$ cat src/rtl/button_event_controller.sv
// rtl/button_event_controller.sv - debounced push-button levels, press/release/repeat pulses and a queued event stream
module button_event_controller #(
  parameter int NUM_BUTTONS     = 4,
  parameter int DEBOUNCE_CYCLES = 1000000,
  parameter int REPEAT_DELAY    = 25000000,
  parameter int REPEAT_RATE     = 5000000,
  parameter int CNT_WIDTH       = 25,
  parameter int FIFO_DEPTH      = 4
) (
  input  logic                   clk,
  input  logic                   reset_n,
  input  logic [NUM_BUTTONS-1:0] buttons_n,
  output logic [NUM_BUTTONS-1:0] pressed,
  output logic [NUM_BUTTONS-1:0] press_pulse,
  output logic [NUM_BUTTONS-1:0] release_pulse,
  output logic [NUM_BUTTONS-1:0] repeat_pulse,
  output logic                   event_valid,
  output logic [1:0]             event_button,
  output logic [1:0]             event_type,
  input  logic                   event_ack,
  output logic                   overflow
);

  localparam int AW = $clog2(FIFO_DEPTH);
  localparam logic [AW:0] FULL_CNT = (AW+1)'(FIFO_DEPTH);
  localparam logic [CNT_WIDTH-1:0] DB_LAST    = CNT_WIDTH'(DEBOUNCE_CYCLES - 1);
  localparam logic [CNT_WIDTH-1:0] DELAY_LAST = CNT_WIDTH'((REPEAT_DELAY > 0) ? REPEAT_DELAY - 1 : 0);
  localparam logic [CNT_WIDTH-1:0] RATE_LAST  = CNT_WIDTH'(REPEAT_RATE - 1);
  localparam logic RPT_EN = (REPEAT_DELAY != 0);

  localparam logic [1:0] TYPE_PRESS   = 2'b01;
  localparam logic [1:0] TYPE_RELEASE = 2'b10;
  localparam logic [1:0] TYPE_REPEAT  = 2'b11;

  // Per-button front end: synchronizer, debounce and auto-repeat
  for (genvar i = 0; i < NUM_BUTTONS; i++) begin : g_btn
    logic [1:0]           sync_ff;
    logic                 sync_lvl;
    logic                 stable_q;
    logic [CNT_WIDTH-1:0] db_cnt;
    logic                 flip;
    logic                 press_q;
    logic                 rel_q;
    logic                 rpt_q;
    logic [CNT_WIDTH-1:0] rpt_cnt;
    logic [CNT_WIDTH-1:0] rpt_last;
    logic                 rpt_phase;

    assign sync_lvl = ~sync_ff[1];
    assign flip     = (sync_lvl != stable_q) && (db_cnt == DB_LAST);
    assign rpt_last = rpt_phase ? RATE_LAST : DELAY_LAST;

    always_ff @(posedge clk or negedge reset_n) begin
      if (!reset_n) begin
        sync_ff   <= 2'b11;
        stable_q  <= 1'b0;
        db_cnt    <= '0;
        press_q   <= 1'b0;
        rel_q     <= 1'b0;
        rpt_q     <= 1'b0;
        rpt_cnt   <= '0;
        rpt_phase <= 1'b0;
      end else begin
        sync_ff <= {sync_ff[0], buttons_n[i]};
        press_q <= flip && !stable_q;
        rel_q   <= flip && stable_q;
        rpt_q   <= 1'b0;

        if (sync_lvl == stable_q) begin
          db_cnt <= '0;
        end else if (flip) begin
          db_cnt   <= '0;
          stable_q <= ~stable_q;
        end else begin
          db_cnt <= db_cnt + 1'b1;
        end

        // A flip edge is either the press (restart) or the release (no repeat allowed)
        if (!stable_q || flip || !RPT_EN) begin
          rpt_cnt   <= '0;
          rpt_phase <= 1'b0;
        end else if (rpt_cnt == rpt_last) begin
          rpt_q     <= 1'b1;
          rpt_cnt   <= '0;
          rpt_phase <= 1'b1;
        end else begin
          rpt_cnt <= rpt_cnt + 1'b1;
        end
      end
    end

    assign pressed[i]       = stable_q;
    assign press_pulse[i]   = press_q;
    assign release_pulse[i] = rel_q;
    assign repeat_pulse[i]  = rpt_q;
  end

  logic [NUM_BUTTONS-1:0] pend_press;
  logic [NUM_BUTTONS-1:0] pend_rel;
  logic [NUM_BUTTONS-1:0] pend_rpt;
  logic [NUM_BUTTONS-1:0] sel_press;
  logic [NUM_BUTTONS-1:0] sel_rel;
  logic [NUM_BUTTONS-1:0] sel_rpt;
  logic [NUM_BUTTONS-1:0] clr_press;
  logic [NUM_BUTTONS-1:0] clr_rel;
  logic [NUM_BUTTONS-1:0] clr_rpt;
  logic                   sel_valid;
  logic [1:0]             sel_btn;
  logic [1:0]             sel_type;

  // Lowest button wins; within a button press beats repeat beats release
  always_comb begin
    sel_valid = 1'b0;
    sel_btn   = 2'b00;
    sel_type  = 2'b00;
    sel_press = '0;
    sel_rel   = '0;
    sel_rpt   = '0;
    for (int b = 0; b < NUM_BUTTONS; b++) begin
      if (!sel_valid) begin
        if (pend_press[b]) begin
          sel_valid    = 1'b1;
          sel_btn      = 2'(b);
          sel_type     = TYPE_PRESS;
          sel_press[b] = 1'b1;
        end else if (pend_rpt[b]) begin
          sel_valid  = 1'b1;
          sel_btn    = 2'(b);
          sel_type   = TYPE_REPEAT;
          sel_rpt[b] = 1'b1;
        end else if (pend_rel[b]) begin
          sel_valid  = 1'b1;
          sel_btn    = 2'(b);
          sel_type   = TYPE_RELEASE;
          sel_rel[b] = 1'b1;
        end
      end
    end
  end

  logic [3:0]  mem [FIFO_DEPTH];
  logic [AW-1:0] wr_ptr;
  logic [AW-1:0] rd_ptr;
  logic [AW:0]   count;
  logic          pop;
  logic          push;
  logic          full;

  assign full        = (count == FULL_CNT);
  assign event_valid = (count != '0);
  assign pop         = event_valid && event_ack;
  assign push        = sel_valid && (!full || pop);
  assign {event_button, event_type} = mem[rd_ptr];

  assign clr_press = push ? sel_press : '0;
  assign clr_rel   = push ? sel_rel   : '0;
  assign clr_rpt   = push ? sel_rpt   : '0;

  always_ff @(posedge clk or negedge reset_n) begin
    if (!reset_n) begin
      pend_press <= '0;
      pend_rel   <= '0;
      pend_rpt   <= '0;
      overflow   <= 1'b0;
    end else begin
      pend_press <= (pend_press & ~clr_press) | press_pulse;
      pend_rel   <= (pend_rel & ~clr_rel) | release_pulse;
      pend_rpt   <= (pend_rpt & ~clr_rpt) | repeat_pulse;
      // A bit still set after this edge's push means the new pulse collides
      if (|(press_pulse & pend_press & ~clr_press) ||
          |(release_pulse & pend_rel & ~clr_rel) ||
          |(repeat_pulse & pend_rpt & ~clr_rpt)) begin
        overflow <= 1'b1;
      end
    end
  end

  always_ff @(posedge clk or negedge reset_n) begin
    if (!reset_n) begin
      for (int k = 0; k < FIFO_DEPTH; k++) mem[k] <= 4'b0000;
      wr_ptr <= '0;
      rd_ptr <= '0;
      count  <= '0;
    end else begin
      if (push) begin
        mem[wr_ptr] <= {sel_btn, sel_type};
        wr_ptr      <= wr_ptr + 1'b1;
      end
      if (pop) rd_ptr <= rd_ptr + 1'b1;
      case ({push, pop})
        2'b10:   count <= count + 1'b1;
        2'b01:   count <= count - 1'b1;
        default: count <= count;
      endcase
    end
  end

endmodule
$ cat config.mk
export PLATFORM = ihp-sg13g2
export DESIGN_NAME = button_event_controller
export DESIGN_NICKNAME = d
export VERILOG_FILES = /design/src/rtl/button_event_controller.sv
export SDC_FILE = /design/constraint.sdc
export NUM_CORES = 1
export LEC_CHECK = 0
export BUFFER_PORTS_ARGS = -buffer_cell sg13g2_buf_4
export CAP_MARGIN = 20
export CORE_UTILIZATION = 36
export CTS_CLUSTER_DIAMETER = 150
export DETAILED_ROUTE_END_ITERATION = 7
export PLACE_DENSITY_LB_ADDON = 0.12
export SETUP_SLACK_MARGIN = 0.3
export SLEW_MARGIN = 15
export SYNTH_ARGS = -nofsm -noshare
export SYNTH_HDL_FRONTEND = slang
export SYNTH_SLANG_ARGS = --single-unit
$ cat constraint.sdc
create_clock -name clk -period 1.4 [get_ports clk]
set_input_delay 0.07 -clock clk [delete_from_list [all_inputs] [get_ports clk]]
set_output_delay 0.07 -clock clk [all_outputs]
set_load 0.1 [all_outputs]
$ cat ihp-sg13g2_excerpts/config.mk
# Excerpt of ihp-sg13g2/config.mk
# The design's config.mk overrides what is set with ?=.
export DONT_USE_CELLS += \
sg13g2_lgcp_1 \
sg13g2_sighold \
sg13g2_slgcp_1 \
sg13g2_dfrbp_2
export IO_PLACER_V ?= Metal2
export IO_PLACER_H ?= Metal3
export MIN_ROUTING_LAYER    ?= Metal2
export MAX_ROUTING_LAYER    ?= Metal5
$ cat ihp-sg13g2_excerpts/tech.lef
# Excerpt of ihp-sg13g2/lef/sg13g2_tech.lef
LAYER Metal2
  TYPE ROUTING ;
  DIRECTION VERTICAL ;
  PITCH 0.48 ;
  WIDTH 0.20 ;
END Metal2
LAYER Metal3
  TYPE ROUTING ;
  DIRECTION HORIZONTAL ;
  PITCH 0.42 ;
  WIDTH 0.20 ;
END Metal3
LAYER Metal4
  TYPE ROUTING ;
  DIRECTION VERTICAL ;
  PITCH 0.48 ;
  WIDTH 0.20 ;
END Metal4
LAYER Metal5
  TYPE ROUTING ;
  DIRECTION HORIZONTAL ;
  PITCH 0.42 ;
  WIDTH 0.20 ;
END Metal5
# Excerpt of ihp-sg13g2/lef/sg13g2_stdcell.lef
SITE CoreSite
  CLASS CORE ;
  SIZE 0.48 BY 3.78 ;
END CoreSite
$ cat ihp-sg13g2_excerpts/setRC.tcl
# Excerpt of ihp-sg13g2/setRC.tcl
# Resistance in kohm and capacitance in pF, per um of wire. Final timing uses extracted values instead.
set_layer_rc -layer Metal2 -resistance 2.53519E-03 -capacitance 1.69121E-04
set_layer_rc -layer Metal3 -resistance 1.54329E-03 -capacitance 1.82832E-04
set_layer_rc -layer Metal4 -resistance 6.31424E-04 -capacitance 1.66454E-04
set_layer_rc -layer Metal5 -resistance 6.84051E-04 -capacitance 8.57431E-05
set_wire_rc -signal -resistance 2.07259E-03 -capacitance 1.73072E-04
set_wire_rc -clock -resistance 2.48603E-03 -capacitance 1.44812E-04
$ cat ihp-sg13g2_excerpts/cells.lib
/* Parts of the Liberty data used for synthesis and timing (excerpt, values as in the source).
   Cells: for some kinds of gate, the type with the most instances after synthesis of the first run.
   Some cells of the worst setup path after synthesis of the first run are included. Some of that
   path's arcs have their delay table, with only the index points near the path's slews and loads.
   Of an arc's conditions, only those that set its delay on the path are kept. Other cells,
   attributes and tables are omitted. */
/* ihp-sg13g2/lib/sg13g2_stdcell_typ_1p20V_25C.lib */
library (sg13g2_stdcell_typ_1p20V_25C) {
  delay_model : table_lookup;
  capacitive_load_unit (1,pf);
  leakage_power_unit : "1pW";
  time_unit : "1ns";
  voltage_unit : "1V";
  nom_temperature : 25;
  nom_voltage : 1.2;
  operating_conditions (sg13g2_stdcell_typ_1p20V_25C) {
    process : 1;
    temperature : 25;
    voltage : 1.2;
  }
  lu_table_template (TIMING_DELAY_7x7ds1) {
    variable_1 : input_net_transition;
    variable_2 : total_output_net_capacitance;
  }
  cell (sg13g2_and2_1) {
    area : 9.072;
    cell_leakage_power : 137.61;
    pin (X) {
      direction : "output";
      function : "(A*B)";
    }
    pin (A) {
      direction : "input";
      capacitance : 0.00254256;
      rise_capacitance : 0.00254437;
      fall_capacitance : 0.00254074;
    }
    pin (B) {
      direction : "input";
      capacitance : 0.00253612;
      rise_capacitance : 0.0025895;
      fall_capacitance : 0.00248274;
    }
  }
  cell (sg13g2_dfrbpq_1) {
    area : 48.9888;
    cell_leakage_power : 510.516;
    pin (Q) {
      direction : "output";
      function : "IQ";
      timing () {
        related_pin : "CLK";
        timing_sense : non_unate;
        timing_type : rising_edge;
        cell_rise (TIMING_DELAY_7x7ds1) {
          index_1 ("0.0186, 0.0966");
          index_2 ("0.001, 0.0234, 0.039");
          values ( \
            "0.156312, 0.221556, 0.264872", \
            "0.193883, 0.259702, 0.303134" \
          );
        }
      }
    }
    pin (CLK) {
      direction : "input";
      capacitance : 0.00276968;
      rise_capacitance : 0.00296935;
      fall_capacitance : 0.00253673;
    }
    pin (D) {
      direction : "input";
      capacitance : 0.00141962;
      rise_capacitance : 0.00140953;
      fall_capacitance : 0.00142972;
    }
    pin (RESET_B) {
      direction : "input";
      capacitance : 0.00508666;
      rise_capacitance : 0.00509659;
      fall_capacitance : 0.00507838;
    }
    ff (IQ,IQN) {
      clear : "RESET_B'";
      clocked_on : "CLK";
      next_state : "D";
    }
  }
  cell (sg13g2_nand2_1) {
    area : 7.2576;
    cell_leakage_power : 81.2456;
    pin (Y) {
      direction : "output";
      function : "!(A*B)";
    }
    pin (A) {
      direction : "input";
      capacitance : 0.00288593;
      rise_capacitance : 0.00292764;
      fall_capacitance : 0.00284422;
    }
    pin (B) {
      direction : "input";
      capacitance : 0.00297812;
      rise_capacitance : 0.00309603;
      fall_capacitance : 0.0028602;
    }
  }
  cell (sg13g2_nand4_1) {
    area : 10.8864;
    pin (Y) {
      direction : "output";
      function : "!(A*B*C*D)";
      timing () {
        related_pin : "B";
        timing_sense : negative_unate;
        timing_type : combinational;
        cell_fall (TIMING_DELAY_7x7ds1) {
          index_1 ("0.0186, 0.0966");
          index_2 ("0.001, 0.0234");
          values ( \
            "0.0712232, 0.249198", \
            "0.0971045, 0.281225" \
          );
        }
      }
    }
    pin (A) {
      direction : "input";
      capacitance : 0.00287103;
      rise_capacitance : 0.00290247;
      fall_capacitance : 0.00283958;
    }
    pin (B) {
      direction : "input";
      capacitance : 0.00301034;
      rise_capacitance : 0.00310698;
      fall_capacitance : 0.00291369;
    }
    pin (C) {
      direction : "input";
      capacitance : 0.00302907;
      rise_capacitance : 0.00313842;
      fall_capacitance : 0.00291972;
    }
    pin (D) {
      direction : "input";
      capacitance : 0.00299934;
      rise_capacitance : 0.00312127;
      fall_capacitance : 0.00287742;
    }
  }
  cell (sg13g2_nor2_1) {
    area : 7.2576;
    cell_leakage_power : 82.9235;
    pin (Y) {
      direction : "output";
      function : "!(A+B)";
    }
    pin (A) {
      direction : "input";
      capacitance : 0.00304068;
      rise_capacitance : 0.00301218;
      fall_capacitance : 0.00306918;
    }
    pin (B) {
      direction : "input";
      capacitance : 0.00291906;
      rise_capacitance : 0.00299277;
      fall_capacitance : 0.00284534;
    }
  }
  cell (sg13g2_or4_1) {
    area : 14.5152;
    pin (X) {
      direction : "output";
      function : "(A+B+C+D)";
      timing () {
        related_pin : "B";
        timing_sense : positive_unate;
        timing_type : combinational;
        cell_fall (TIMING_DELAY_7x7ds1) {
          index_1 ("0.174, 0.3294");
          index_2 ("0.001, 0.0234");
          values ( \
            "0.227657, 0.315357", \
            "0.258387, 0.349032" \
          );
        }
      }
    }
    pin (A) {
      direction : "input";
      capacitance : 0.00258785;
      rise_capacitance : 0.00260102;
      fall_capacitance : 0.00257468;
    }
    pin (B) {
      direction : "input";
      capacitance : 0.00249715;
      rise_capacitance : 0.00253225;
      fall_capacitance : 0.00246206;
    }
    pin (C) {
      direction : "input";
      capacitance : 0.00246439;
      rise_capacitance : 0.00251537;
      fall_capacitance : 0.00241342;
    }
    pin (D) {
      direction : "input";
      capacitance : 0.00238229;
      rise_capacitance : 0.00248657;
      fall_capacitance : 0.00227801;
    }
  }
  cell (sg13g2_xnor2_1) {
    area : 14.5152;
    cell_leakage_power : 194.767;
    pin (Y) {
      direction : "output";
      function : "!(A^B)";
    }
    pin (A) {
      direction : "input";
      capacitance : 0.00562179;
      rise_capacitance : 0.00565498;
      fall_capacitance : 0.0055886;
    }
    pin (B) {
      direction : "input";
      capacitance : 0.00508831;
      rise_capacitance : 0.00510961;
      fall_capacitance : 0.00506701;
    }
  }
  cell (sg13g2_xor2_1) {
    area : 14.5152;
    pin (X) {
      direction : "output";
      function : "(A^B)";
      timing () {
        related_pin : "B";
        timing_sense : positive_unate;
        timing_type : combinational;
        when : "!A";
        cell_rise (TIMING_DELAY_7x7ds1) {
          index_1 ("0.0186, 0.0966, 0.174");
          index_2 ("0.001, 0.0234, 0.039");
          values ( \
            "0.0748588, 0.203347, 0.292217", \
            "0.106176, 0.236836, 0.326459", \
            "0.127468, 0.258204, 0.347816" \
          );
        }
      }
    }
    pin (A) {
      direction : "input";
      capacitance : 0.00574527;
      rise_capacitance : 0.00581365;
      fall_capacitance : 0.00567688;
    }
    pin (B) {
      direction : "input";
      capacitance : 0.00513561;
      rise_capacitance : 0.00521677;
      fall_capacitance : 0.00505445;
    }
  }
}
== After elaboration in Yosys (flattened, before gate mapping) ==
Index checks and enable logic that the tools add are counted.

* $add $sub $neg: 12
* $lt $le $gt $ge: 3
* Eq/ne operators: 19
* Multiplexer cells: 117
* Bitwise operators: 29
* Reductions and logical operators: 40

{| class="wikitable"
|+ Operator list
! operator !! count
|-
| $mux W25 || 20
|-
| $add A25 B1 Y25 const B || 8
|-
| $eq A25 B20 Y1 const B || 4
|-
| $eq A25 B25 Y1 || 4
|-
| $mux W1 || 64
|-
| $mux W2 || 23
|-
| $and A4 B4 Y4 || 9
|-
| $mux W4 || 6
|-
| $bwmux W16 || 1
|-
| $logic_and A1 B1 Y1 || 15
|-
| $not A1 Y1 || 12
|-
| $not A4 Y4 || 3
|-
| $or A4 B4 Y4 || 3
|-
| $reduce_or A4 Y1 || 3
|-
| $reduce_bool A2 Y1 || 5
|-
| $bmux W4 S2 || 1
|-
| $demux W4 S2 || 1
|-
| $reduce_and A2 Y1 || 4
|-
| $logic_or A1 B1 Y1 || 7
|-
| $ge A3 B3 Y1 const B || 2
|-
| $not A2 Y3 || 2
|-
| $pmux W3 S2 || 1
|-
| $logic_not A1 Y1 || 5
|-
| $add A2 B1 Y2 const B || 2
|-
| other kinds (9) || 15
|}

* Bits in registers: 264
* Input port bits: 7
* Output and inout bits: 22
* Logic and storage cells: 263

== Depth between registers and ports, before layout ==
Gate-level depths: netlist of the first run.

* Depth in word-level cells: 16
* Depth in mapped cells: 9
* Mapped depth without buffers: 5

== Least setup slack after synthesis of the first run ==
No wires, ideal clock.

* Kind: flip-flop to flip-flop
* From: reg g_btn[3].rpt_cnt[0]
* To: reg g_btn[3].rpt_cnt[21]
* Library setup time: 116 ps
* Data arrival time: 1147 ps
* Slack: 137 ps
* Stages on the path, launching flop included: 8
* Clock period less this slack: 1263 ps
* Cells stage by stage: dfrbpq_1 > buf_8 > nand4_1 > or4_1 > buf_4 > nor4_2 > xor2_1 > and2_1

* Word-level cells in the longest chain between the ends: 3
* Elaborated cells on any way between the ends: 4
* Those cells by class: add/sub (1); eq/ne (1); mux (2)

{| class="wikitable"
|+ Ends and longest elaborated chain
! element !! line !! RTL
|-
| start: declaration || 45 || <nowiki>logic [CNT_WIDTH-1:0] rpt_cnt;</nowiki>
|-
| start signal: assignment || 87 || <nowiki>rpt_cnt <= rpt_cnt + 1'b1;</nowiki>
|-
| $add A25 B1 Y25 / $eq A25 B25 Y1 (equally long branches) || 87, 82 ||
|-
| $mux W25 * || 82 || <nowiki>end else if (rpt_cnt == rpt_last) begin</nowiki>
|-
| $mux W25 * || 79 || <nowiki>if (!stable_q || flip || !RPT_EN) begin</nowiki>
|}

Every way passes the cells marked *; elsewhere a longest branch is shown, timed or not.
A chain may end at the register's enable or synchronous reset.

== Worst setup path in the final report of the first run ==
* From: reg g_btn[0].rpt_cnt[1]
* To: reg g_btn[0].rpt_cnt[20]

* Word-level cells in the longest chain between the ends: 3
* Elaborated cells on any way between the ends: 4
* Those cells by class: add/sub (1); eq/ne (1); mux (2)

{| class="wikitable"
|+ Ends and longest elaborated chain
! element !! line
|-
| start: declaration || 45
|-
| start signal: assignment || 87
|-
| $add A25 B1 Y25 / $eq A25 B25 Y1 (equally long branches) || 87, 82
|-
| $mux W25 * || 82
|-
| $mux W25 * || 79
|}

Marked as above.

== Use of the excerpt's cells after synthesis of the first run ==
{| class="wikitable"
|+ Cells by type
! library cell !! count !! area (sq um)
|-
| dfrbpq_1 || 264 || 12933.0
|-
| nor2_1 || 183 || 1328.1
|-
| xnor2_1 || 102 || 1480.6
|-
| xor2_1 || 101 || 1466.0
|-
| nand2_1 || 90 || 653.2
|-
| and2_1 || 89 || 807.4
|-
| nand4_1 || 75 || 816.5
|-
| or4_1 || 16 || 232.2
|-
| other types (28) || 437 || 4610.3
|-
| total || 1357 || 24327.4
|}

== Worst setup path after synthesis of the first run, arc by arc ==
No wires, ideal clock.

* Kind: flip-flop to flip-flop
* Clock arrival at the launching flip-flop: 0.0000 ns

{| class="wikitable"
|+ Arc by arc
! library cell !! pins !! edge in and out !! input slew (ns) !! fanout !! output load (pF) !! arc delay (ns) !! output arrival (ns)
|-
| dfrbpq_1 || CLK->Q || rise->rise || 0.0000 || 1 || 0.0087 || 0.1698 || 0.1698
|-
| buf_8 || A->X || rise->rise || 0.0467 || 6 || 0.0200 || 0.0770 || 0.2467
|-
| nand4_1 || B->Y || rise->fall || 0.0248 || 4 || 0.0171 || 0.2015 || 0.4483
|-
| or4_1 || B->X || fall->fall || 0.2211 || 1 || 0.0036 || 0.2470 || 0.6953
|-
| buf_4 || A->X || fall->fall || 0.0456 || 10 || 0.0429 || 0.1046 || 0.7999
|-
| nor4_2 || B->Y || fall->rise || 0.0475 || 1 || 0.0052 || 0.1411 || 0.9410
|-
| xor2_1 || B->X || rise->rise || 0.1142 || 1 || 0.0026 || 0.1203 || 1.0613
|-
| and2_1 || B->X || rise->rise || 0.0531 || 1 || 0.0014 || 0.0858 || 1.1471
|}

* Data arrival time: 1.1471 ns
* Data required time: 1.2840 ns
* Slack: 0.1369 ns

==> flow_metrics.py, run 1 <==
metrics = {
    "status": {
        "status": "completed",
    },
    "floorplan": {
        "die-area_um2": 87000,
        "nWellTaps": 0,
        "initial_core_util": 0.3645,
        "rows": 68,
        "io_pins": 29,
        "fp.coreArea_um2": 66750,
        "die_w_um": 295.0,
        "die_h_um": 295.0,
    },
    "pwr": {
        "power.internal_uw": 14960,
        "p_clk_frac": 0.396,
        "p_per_area_nw_per_um2": 579.5,
        "power_frac_seq": 0.589,
        "swShare": 0.1429,
        "p_comb_frac": 0.015,
        "leakagePower_uw": 2.471,
        "p_sw_uw": 2494,
        "vdd_drop_max_v": 0.009973,
        "finalPower_uw": 17450,
    },
    "worst_setup_path": {
        "required_ns": 1.60,
        "r2r_slack_ns": 0.14,
        "path_max_fanout": 5,
        "r2r_cells": 7,
        "rr_startpoint": "g_btn[0].rpt_cnt[1]",
        "rr_endpoint": "g_btn[0].rpt_cnt[20]",
        "cp-start-kind": "flop",
        "critPathKind": "reg2reg",
        "worstSetupEndpointType": "flop",
        "crit_arrival_ns": 1.46,
    },
    "cells_and_area": {
        "fin_nets": 1707,
        "drive_gt1_frac": 0.2639,
        "final_util": 0.4512,
        "antenna_cells": 0,
        "fillCellCount": 3934,
        "final_cells": 1705,
        "syn2layout_area_growth_pct": 23.81,
    },
    "timing": {
        "layout_min_cycle_time_ns": 1.260,
        "setup_violations": 0,
        "setup_tns_ns": 0,
        "slew_viol_final": 0,
        "min_period_over_period": 0.8997,
        "tightest_slew_ns": 0.2588,
        "hold_viol_final": 0,
        "drv_fanout": 0,
        "relSlewSlack": 0.8968,
        "clock_skew_ns": 0.007698,
        "rsz0062_at_grt": "true",
        "fmax_ghz": 0.7940,
    },
    "route": {
        "dr_total_vias": 10060,
        "ant_nets": 0,
        "dr.first_iter.drc_count": 421,
        "post_drt_wl_per_cell_um": 23.78,
        "drc": 0,
        "avgViaCountPerCell": 5.897,
        "totalWireLength_um": 40550,
        "drt_first_pass_iters": 4,
    },
    "logic_synthesis": {
        "synth_top_area_frac": 0.5316,
        "synth_top_area_cell": "dfrbpq_1",
        "synth.top_cells.by_count": "dfrbpq_1, nor2_1, xnor2_1",
        "synth.distinct_cells": 36,
        "avgSynthCellArea_um2": 17.93,
        "synth.area.top_cells": "dfrbpq_1, xnor2_1, xor2_1",
        "synth-seq-area-share": 0.5316,
        "synth_seq_cells": 264,
        "yosys.cell_count.top_type": "dfrbpq_1",
        "synth_top_flop_cell": "dfrbpq_1",
        "syn_inst": 1357,
        "syn-num-nets": 1364,
        "yosys_warnings": 1,
        "netlist_area_um2": 24330,
    },
    "global_routing": {
        "grt_pass1_vias": 10330,
        "grt_use_total": 0.06015,
        "antenna_found_initial": 0,
        "grt_max_degree": 9,
        "grt.overflow.total": 0,
        "grt_pass1_wl_um": 64460,
    },
    "place": {
        "dp_hpwl_um": 27020,
        "routabilityCongestion": 0.4404,
        "dp_cells": 1411,
        "port_buffers": 28,
    },
    "cts": {
        "cts-buffers-inserted": 42,
        "path_clk_slew_ns": 0.03,
        "clkLatencyLatePin_ns": 0.31,
        "cts_max_level": 3,
        "cts_sinks": 264,
        "root_buffer": "buf_8",
        "clock_path_buffers": 3,
        "cts_tree": "done",
    },
    "run": {
        "drv_cap": 0,
    },
    "min_path": {
        "hp-class": "in2async",
    },
}
-- critical path, stage by stage (launching register included) --
cell and delay, ns:
dfrbpq_1 0.23, nand4_1 0.13, buf_2 0.12, or4_1 0.28
buf_4 0.11, nor3_2 0.07, xnor2_1 0.12, and2_1 0.09
-- sequential cells by signal, summed over array words and instances (netlist names) --
signal,count
count,3
g_btn.db_cnt,100
g_btn.press_q,4
g_btn.rel_q,4
g_btn.rpt_cnt,100
g_btn.rpt_phase,4
g_btn.rpt_q,4
g_btn.stable_q,4
g_btn.sync_ff,8
mem,16
overflow,1
pend_press,4
pend_rel,4
pend_rpt,4
rd_ptr,2
wr_ptr,2
-- metal layers --
metal   part of all wire  track usage  routed length (um)  vias up
Metal1                 -            -                   -     5443
Metal3              0.44      0.09771               17830       60
Metal4            0.0076            0                 307        0
Metal2              0.55       0.1474               22410     4552
Metal5                 0            0                   0        -
-- stage by stage --
step	hold WS, ns	setup WS [ns]	cell area (um^2)
2_1_floorplan	0.1208	0.1435	24760
3_3_place_gp	0.1844	0.03572	25130
3_5_place_dp	0.1861	0.03978	25130
4_1_cts	0.06276	0.1480	28970
5_1_grt	0.05118	0.08054	30120
6_report	0.08554	0.1405	30120
-- power groups by stage --
stage / combinational (uW) / clock (uW) / sequential [uW]
2_1_floorplan: 66.9 / 0 / 10400
6_report: 267 / 6910 / 10300
3_5_place_dp: 228 / 0 / 10400
4_1_cts: 267 / 7020 / 10300
3_3_place_gp: 229 / 0 / 10400
5_1_grt: 302 / 7330 / 10300
-- kinds of logic (layout without fill, tap and decap cells) --
| group | after synthesis | after routing | synth area share |
|---|---|---|---|
| buffers and inverters | 157 | 505 | 0.05355 |
| AO/OA/AOI/OAI | 51 | 51 | 0.02230 |
| AND/OR/NAND/NOR | 662 | 662 | 0.2532 |
| flip-flops | 264 | 264 | 0.5316 |
| multiplexers | 20 | 20 | 0.01820 |
| XOR/XNOR | 203 | 203 | 0.1211 |
-- worst max-delay path by stage --
| stage | start | end | slack [ns] | cells after the start |
|---|---|---|---|---|
| 2_1_floorplan | g_btn[3].rpt_cnt[0] | g_btn[3].rpt_cnt[20] | 0.14 | 7 |
| 3_5_place_dp | g_btn[2].rpt_cnt[0] | g_btn[2].rpt_cnt[8] | 0.04 | 6 |
| 4_1_cts | g_btn[3].rpt_cnt[3] | g_btn[3].rpt_cnt[22] | 0.15 | 7 |
| 6_report | g_btn[0].rpt_cnt[1] | g_btn[0].rpt_cnt[20] | 0.14 | 7 |
| 5_1_grt | g_btn[3].rpt_cnt[1] | g_btn[3].rpt_cnt[11] | 0.08 | 7 |
| 3_3_place_gp | g_btn[2].rpt_cnt[0] | g_btn[2].rpt_cnt[18] | 0.04 | 6 |
-- timing repair --
action / CTS / global route
hold buffers: 5 / 0
setup endpoints to repair: 211 / 227
endpoints found under the hold margin: 7 / 0
gates resized for setup: 164 / 106
pin swaps: 112 / 109
setup buffers: 152 / 88
cloned: 0 / 0
-- placed cells by master (no fill, tap or decap), types with 4 or more instances in the layout --
cell type	synthesis	layout
or4_1	16	16
a21oi_2	0	6
a221oi_1	7	7
mux2_1	16	16
nand2_1	90	71
nor4_1	25	8
nor2_2	1	74
nand4_1	75	75
buf_2	38	66
or2_1	9	7
nand2_2	1	20
nor4_2	8	25
nand2b_1	12	10
nor3_2	7	24
buf_1	64	277
nand3_1	58	58
inv_1	42	41
xnor2_1	102	102
nor2b_1	14	11
buf_4	7	34
a21o_1	10	10
dfrbpq_2	0	101
nor2_1	183	110
o21ai_1	13	13
xor2_1	101	101
buf_16	1	40
mux4_1	4	4
buf_8	5	41
and4_1	23	17
nor3_1	24	7
and4_2	0	6
and3_1	18	16
dlygate4sd3_1	0	5
dfrbpq_1	264	163
or3_1	6	6
a21oi_1	18	12
and2_1	89	87
-- area by class of cell --
cell class,instances,area (um^2),share of cell area
Clock buffer,49,2027,0.06729
Inverter,42,230.4,0.007651
Timing Repair Buffer,414,3939,0.1308
Multi-Input combinational cell,936,10810,0.3588
Sequential cell,264,13120,0.4355
Power figures use the tool's default switching activity.
==> run 2: changes to the inputs <==
--- a/config.mk
+++ b/config.mk
@@ -7,6 +7,8 @@
 export LEC_CHECK = 0
 export BUFFER_PORTS_ARGS = -buffer_cell sg13g2_buf_4
 export CAP_MARGIN = 20
+export CORE_ASPECT_RATIO = 0.7
+export CORE_MARGIN = 20
 export CORE_UTILIZATION = 36
 export CTS_CLUSTER_DIAMETER = 150
 export DETAILED_ROUTE_END_ITERATION = 7
==> flow_metrics.py, run 2 (same netlist as run 1, synthesis figures left out) <==
metrics = {
    "global_routing": {
        "grt.overflow.total": 0,
        "grt_pass1_vias": 10630,
        "grt_pass1_wl_um": 65270,
        "antenna_found_initial": 0,
        "grt_use_total": 0.05921,
        "grt_max_degree": 9,
    },
    "run": {
        "drv_cap": 0,
    },
    "timing": {
        "setup_violations": 0,
        "slew_viol_final": 0,
        "relSlewSlack": 0.8786,
        "min_period_over_period": 0.8801,
        "tightest_slew_ns": 0.3044,
        "hold_viol_final": 0,
        "layout_min_cycle_time_ns": 1.232,
        "fmax_ghz": 0.8116,
        "drv_fanout": 0,
        "setup_tns_ns": 0,
        "clock_skew_ns": 0.005609,
        "rsz0062_at_grt": "true",
        "fin_hold_ws_ns": 0.05464,
    },
    "worst_setup_path": {
        "cp-startpoint": "g_btn[2].db_cnt[19]",
        "critPathBufInv": 3,
        "critPathKind": "reg2reg",
        "rr_endpoint": "g_btn[2].db_cnt[18]",
        "worstSetupEndpointType": "flop",
        "crit_path_frequent_cell": "buf_2",
        "crit_slowest_cell": "or4_1",
        "cp_slowest_stage_delay_ns": 0.26,
        "required_ns": 1.55,
        "r2r_cells": 8,
        "crit_arrival_ns": 1.39,
        "crit_path_cell_trace": "nand4_1, buf_2, or4_1, or3_1, buf_2, nand2b_1, buf_8, nor2_2",
        "cp-endpoint": "g_btn[2].db_cnt[18]",
        "path_max_fanout": 7,
        "rr_startpoint": "g_btn[2].db_cnt[19]",
        "r2r_slack_ns": 0.17,
        "cp-start-kind": "flop",
        "cp_top_family": "simple AND/OR/NAND/NOR gates",
        "cp.depth": 8,
    },
    "cells_and_area": {
        "syn2layout_area_growth_pct": 24.86,
        "fin_nets": 1689,
        "design_area_um2": 30370,
        "largestRegisters": "g_btn.db_cnt: 100 flops, g_btn.rpt_cnt: 100 flops, mem: 16 flops",
        "fillCellCount": 3797,
        "final_util": 0.4628,
        "antenna_cells": 0,
        "drive_gt1_frac": 0.2780,
        "final_cell_mix": "buf_1, dfrbpq_1, nor2_1",
        "layout_commonest_cell": "buf_1",
    },
    "cts": {
        "path_clk_slew_ns": 0.03,
        "cts_max_level": 3,
        "cts_tree": "done",
        "cts-buffers-inserted": 42,
        "clock_path_buffers": 3,
        "root_buffer": "buf_16",
        "clkLatencyLatePin_ns": 0.27,
        "cts_sinks": 264,
    },
    "route": {
        "avgViaCountPerCell": 5.809,
        "dr.first_iter.drc_count": 305,
        "dr_total_vias": 9800,
        "drt_first_pass_iters": 4,
        "post_drt_wl_per_cell_um": 24.26,
        "ant_nets": 0,
        "totalWireLength_um": 40930,
        "drc": 0,
    },
    "min_path": {
        "hp-start": "event_ack",
        "min_path_cells": 4,
        "hp-class": "in2reg",
    },
    "floorplan": {
        "die_w_um": 350.7,
        "rows": 56,
        "fp.coreArea_um2": 65640,
        "die-area_um2": 90300,
        "nWellTaps": 0,
        "io_pins": 29,
        "initial_core_util": 0.3706,
        "die_h_um": 257.5,
    },
    "place": {
        "port_buffers": 28,
        "routabilityCongestion": 0.4578,
        "place_area_um2": 25320,
        "dp_hpwl_um": 28210,
    },
    "pwr": {
        "p_per_area_nw_per_um2": 593.4,
        "vdd_drop_max_v": 0.01067,
        "p_comb_frac": 0.015,
        "finalPower_uw": 18030,
        "power_frac_seq": 0.570,
        "leakagePower_uw": 2.401,
        "p_clk_frac": 0.415,
        "power.internal_uw": 15440,
        "swShare": 0.1434,
        "p_sw_uw": 2585,
    },
    "status": {
        "status": "completed",
    },
}
==> run 2: repair_timing <==
| item | in CTS | in global routing |
|---|---|---|
| setup buffers | 139 | 57 |
| setup endpoints to repair | 207 | 221 |
| hold endpoints to repair | 6 | 0 |
| hold buffers | 5 | 0 |
| resized for setup | 169 | 128 |
| pin swaps | 105 | 110 |
==> run 2: routing by layer <==
metal / vias to the layer above / part of all wire / wire length (um) / global-route usage
Metal1: 5395 / - / - / -
Metal3: 38 / 0.52 / 21180 / 0.1161
Metal5: - / 0 / 0 / 0
Metal4: 0 / 0.0032 / 129 / 0
Metal2: 4367 / 0.48 / 19620 / 0.1204
==> run 2: stage by stage <==
stage	setup slack, ns	cells
floorplan	0.1435	1357
global placement	0.06588	1437
detailed placement	0.06406	1437
CTS	0.1543	1630
global route	0.06658	1687
finish	0.1679	1687
==> run 2: how the worst min path moves through the flow <==
stage | endpoint | slack [ns]
2_1_floorplan | g_btn[0].sync_ff[0] | 0.12
3_3_place_gp | g_btn[3].sync_ff[1] | 0.18
3_5_place_dp | g_btn[1].sync_ff[1] | 0.19
4_1_cts | count[0] | 0.005
5_1_grt | count[0] | 0.02
6_report | count[0] | 0.05
==> run 2: area by class of cell <==
cell class | count | area, um^2 | area share
sequential | 264 | 13100 | 0.4312
clock buffer | 49 | 2223 | 0.07317
multi-input combinational | 936 | 10840 | 0.3570
inverter | 42 | 228.6 | 0.007526
timing repair buffer | 396 | 3984 | 0.1312
==> run 2: worst min-delay path: stages <==
cell,delay (ns)
buf_4,0.07
xnor2_1,0.06
nand2_1,0.04
o21ai_1,0.04
==> run 2: power groups by stage <==
stage / Sequential [uW] / Combinational (uW) / Clock (uW)
floorplan: 10400 / 66.9 / 0
global placement: 10400 / 234 / 0
detailed placement: 10400 / 234 / 0
CTS: 10300 / 269 / 7600
global route: 10300 / 303 / 7880
finish: 10300 / 268 / 7480
==> run 3: changes to the inputs <==
--- a/config.mk
+++ b/config.mk
@@ -10,6 +10,7 @@
 export CORE_ASPECT_RATIO = 0.7
 export CORE_MARGIN = 20
 export CORE_UTILIZATION = 36
+export CTS_BUF_LIST = sg13g2_buf_8
 export CTS_CLUSTER_DIAMETER = 150
 export DETAILED_ROUTE_END_ITERATION = 7
 export PLACE_DENSITY_LB_ADDON = 0.12
==> flow_metrics.py, run 3 (same netlist as run 1, synthesis figures left out) <==
metrics = {
    "timing": {
        "drv_fanout": 0,
        "rsz0062_at_grt": "true",
        "finalWorstSetupSlack_ns": 0.1275,
        "layout_min_cycle_time_ns": 1.273,
        "slew_viol_final": 0,
        "relSlewSlack": 0.8732,
        "hold_viol_final": 0,
        "setup_tns_ns": 0,
        "min_period_over_period": 0.9089,
        "clock_skew_ns": 0.01066,
        "tightest_slew_ns": 0.3179,
        "fmax_ghz": 0.7859,
        "setup_violations": 0,
    },
    "worst_setup_path": {
        "critPathKind": "reg2reg",
        "r2r_cells": 8,
        "cp-start-kind": "flop",
        "worstSetupEndpointType": "flop",
        "r2r_slack_ns": 0.13,
        "crit_arrival_ns": 1.46,
        "rr_startpoint": "g_btn[3].rpt_cnt[3]",
        "cp-startpoint": "g_btn[3].rpt_cnt[3]",
        "cp-endpoint": "g_btn[3].rpt_cnt[22]",
        "path_max_fanout": 8,
        "required_ns": 1.58,
        "rr_endpoint": "g_btn[3].rpt_cnt[22]",
    },
    "cts": {
        "path_clk_slew_ns": 0.03,
        "root_buffer": "buf_8",
        "cts_sinks": 264,
        "clkLatencyLatePin_ns": 0.30,
        "cts_tree": "done",
        "cts-buffers-inserted": 42,
        "cts_max_level": 3,
        "clock_path_buffers": 3,
    },
    "global_routing": {
        "grt.overflow.total": 0,
        "grt_pass1_wl_um": 65610,
        "grt_use_total": 0.05955,
        "grt_pass1_vias": 10590,
        "grt_max_degree": 9,
        "antenna_found_initial": 0,
    },
    "route": {
        "drt_first_pass_iters": 4,
        "ant_nets": 0,
        "drc": 0,
        "dr.first_iter.drc_count": 343,
        "avgViaCountPerCell": 5.842,
        "post_drt_wl_per_cell_um": 24.29,
        "totalWireLength_um": 41070,
        "dr_total_vias": 9878,
    },
    "place": {
        "routabilityCongestion": 0.4578,
        "dp_hpwl_um": 28210,
        "dpl_worst_slack_ns": 0.06406,
        "dp_cells": 1437,
        "port_buffers": 28,
    },
    "pwr": {
        "vdd_drop_max_v": 0.007926,
        "leakagePower_uw": 2.429,
        "p_per_area_nw_per_um2": 510.5,
        "finalPower_uw": 15050,
    },
    "cells_and_area": {
        "fin_nets": 1693,
        "drive_gt1_frac": 0.2738,
        "layout_commonest_cell": "buf_1",
        "final_cell_mix": "buf_1, dfrbpq_1, nor2_1",
        "largestRegisters": "g_btn.db_cnt: 100 flops, g_btn.rpt_cnt: 100 flops, mem: 16 flops",
        "final-seq-area_um2": 13080,
        "syn2layout_area_growth_pct": 21.22,
        "multi_input_area_um2": 10850,
        "antenna_cells": 0,
        "final_cells": 1691,
        "fillCellCount": 3874,
    },
    "status": {
        "status": "completed",
    },
    "floorplan": {
        "die_h_um": 257.5,
        "rows": 56,
        "die_w_um": 350.7,
        "io_pins": 29,
        "fp.coreArea_um2": 65640,
        "initial_core_util": 0.3706,
        "die-area_um2": 90300,
        "nWellTaps": 0,
    },
    "min_path": {
        "hp-class": "in2async",
    },
    "run": {
        "drv_cap": 0,
    },
}
==> run 3: cell types whose count changed in the layout (fill, tap and decap cells not counted), moves of 2 or more <==
cell | previous run | this run
buf_4 | 35 | 33
buf_1 | 237 | 241
dfrbpq_1 | 174 | 181
buf_2 | 81 | 73
buf_16 | 51 | 3
dfrbpq_2 | 90 | 83
buf_8 | 36 | 94
==> run 3: power by group <==
group	internal, uW	switching (uW)
Combinational	87.7	176
Sequential	10200	13.1
Clock	2580	1960
Total	12900	2150
==> run 3: how the worst min path moves through the flow <==
stage	endpoint	slack, ns	cells past startpoint
2_1_floorplan	g_btn[0].sync_ff[0]	0.12	1
3_3_place_gp	g_btn[3].sync_ff[1]	0.18	0
3_5_place_dp	g_btn[1].sync_ff[1]	0.19	0
4_1_cts	count[0]	0.04	4
5_1_grt	g_btn[2].rpt_phase	0.04	2
6_report	g_btn[2].rpt_phase	0.07	2
==> run 3: per-layer routing <==
| layer | up-vias | part of all wire | track usage | wire, um |
|---|---|---|---|---|
| Metal5 | - | 0 | 0 | 0 |
| Metal4 | 0 | 0.0074 | 0 | 303 |
| Metal3 | 53 | 0.52 | 0.1172 | 21300 |
| Metal2 | 4424 | 0.47 | 0.1207 | 19460 |
| Metal1 | 5401 | - | - | - |
==> run 3: critical path, cell delays in order (launching register included) <==
cell	delay, ns
dfrbpq_2	0.20
nand4_1	0.20
buf_2	0.14
nor2_2	0.05
and4_1	0.18
a221oi_1	0.09
buf_2	0.13
buf_8	0.09
and2_1	0.08
==> run 3: layout make-up <==
type / instances / area share
sequential: 264 / 0.4437
clock buffer: 49 / 0.03919
multi-input combinational: 936 / 0.3680
inverter: 42 / 0.007752
timing repair buffer: 400 / 0.1414
==> run 3: repair_timing <==
action,4_1_cts,5_1_grt
setup buffers,135,65
endpoints found under the hold margin,7,0
cloned,0,0
endpoints found under the setup margin,211,225
pin swaps,115,107
gates resized for setup,191,111
hold buffers,5,0
==> run 3: stage by stage <==
stage	hold WS [ns]	util	cell area, um^2
finish	0.07328	0.4493	29490
global route	0.04147	0.4493	29490
CTS	0.03767	0.4335	28460
detailed placement	0.1861	0.3857	25320
global placement	0.1845	0.3857	25320
floorplan	0.1208	-	24760
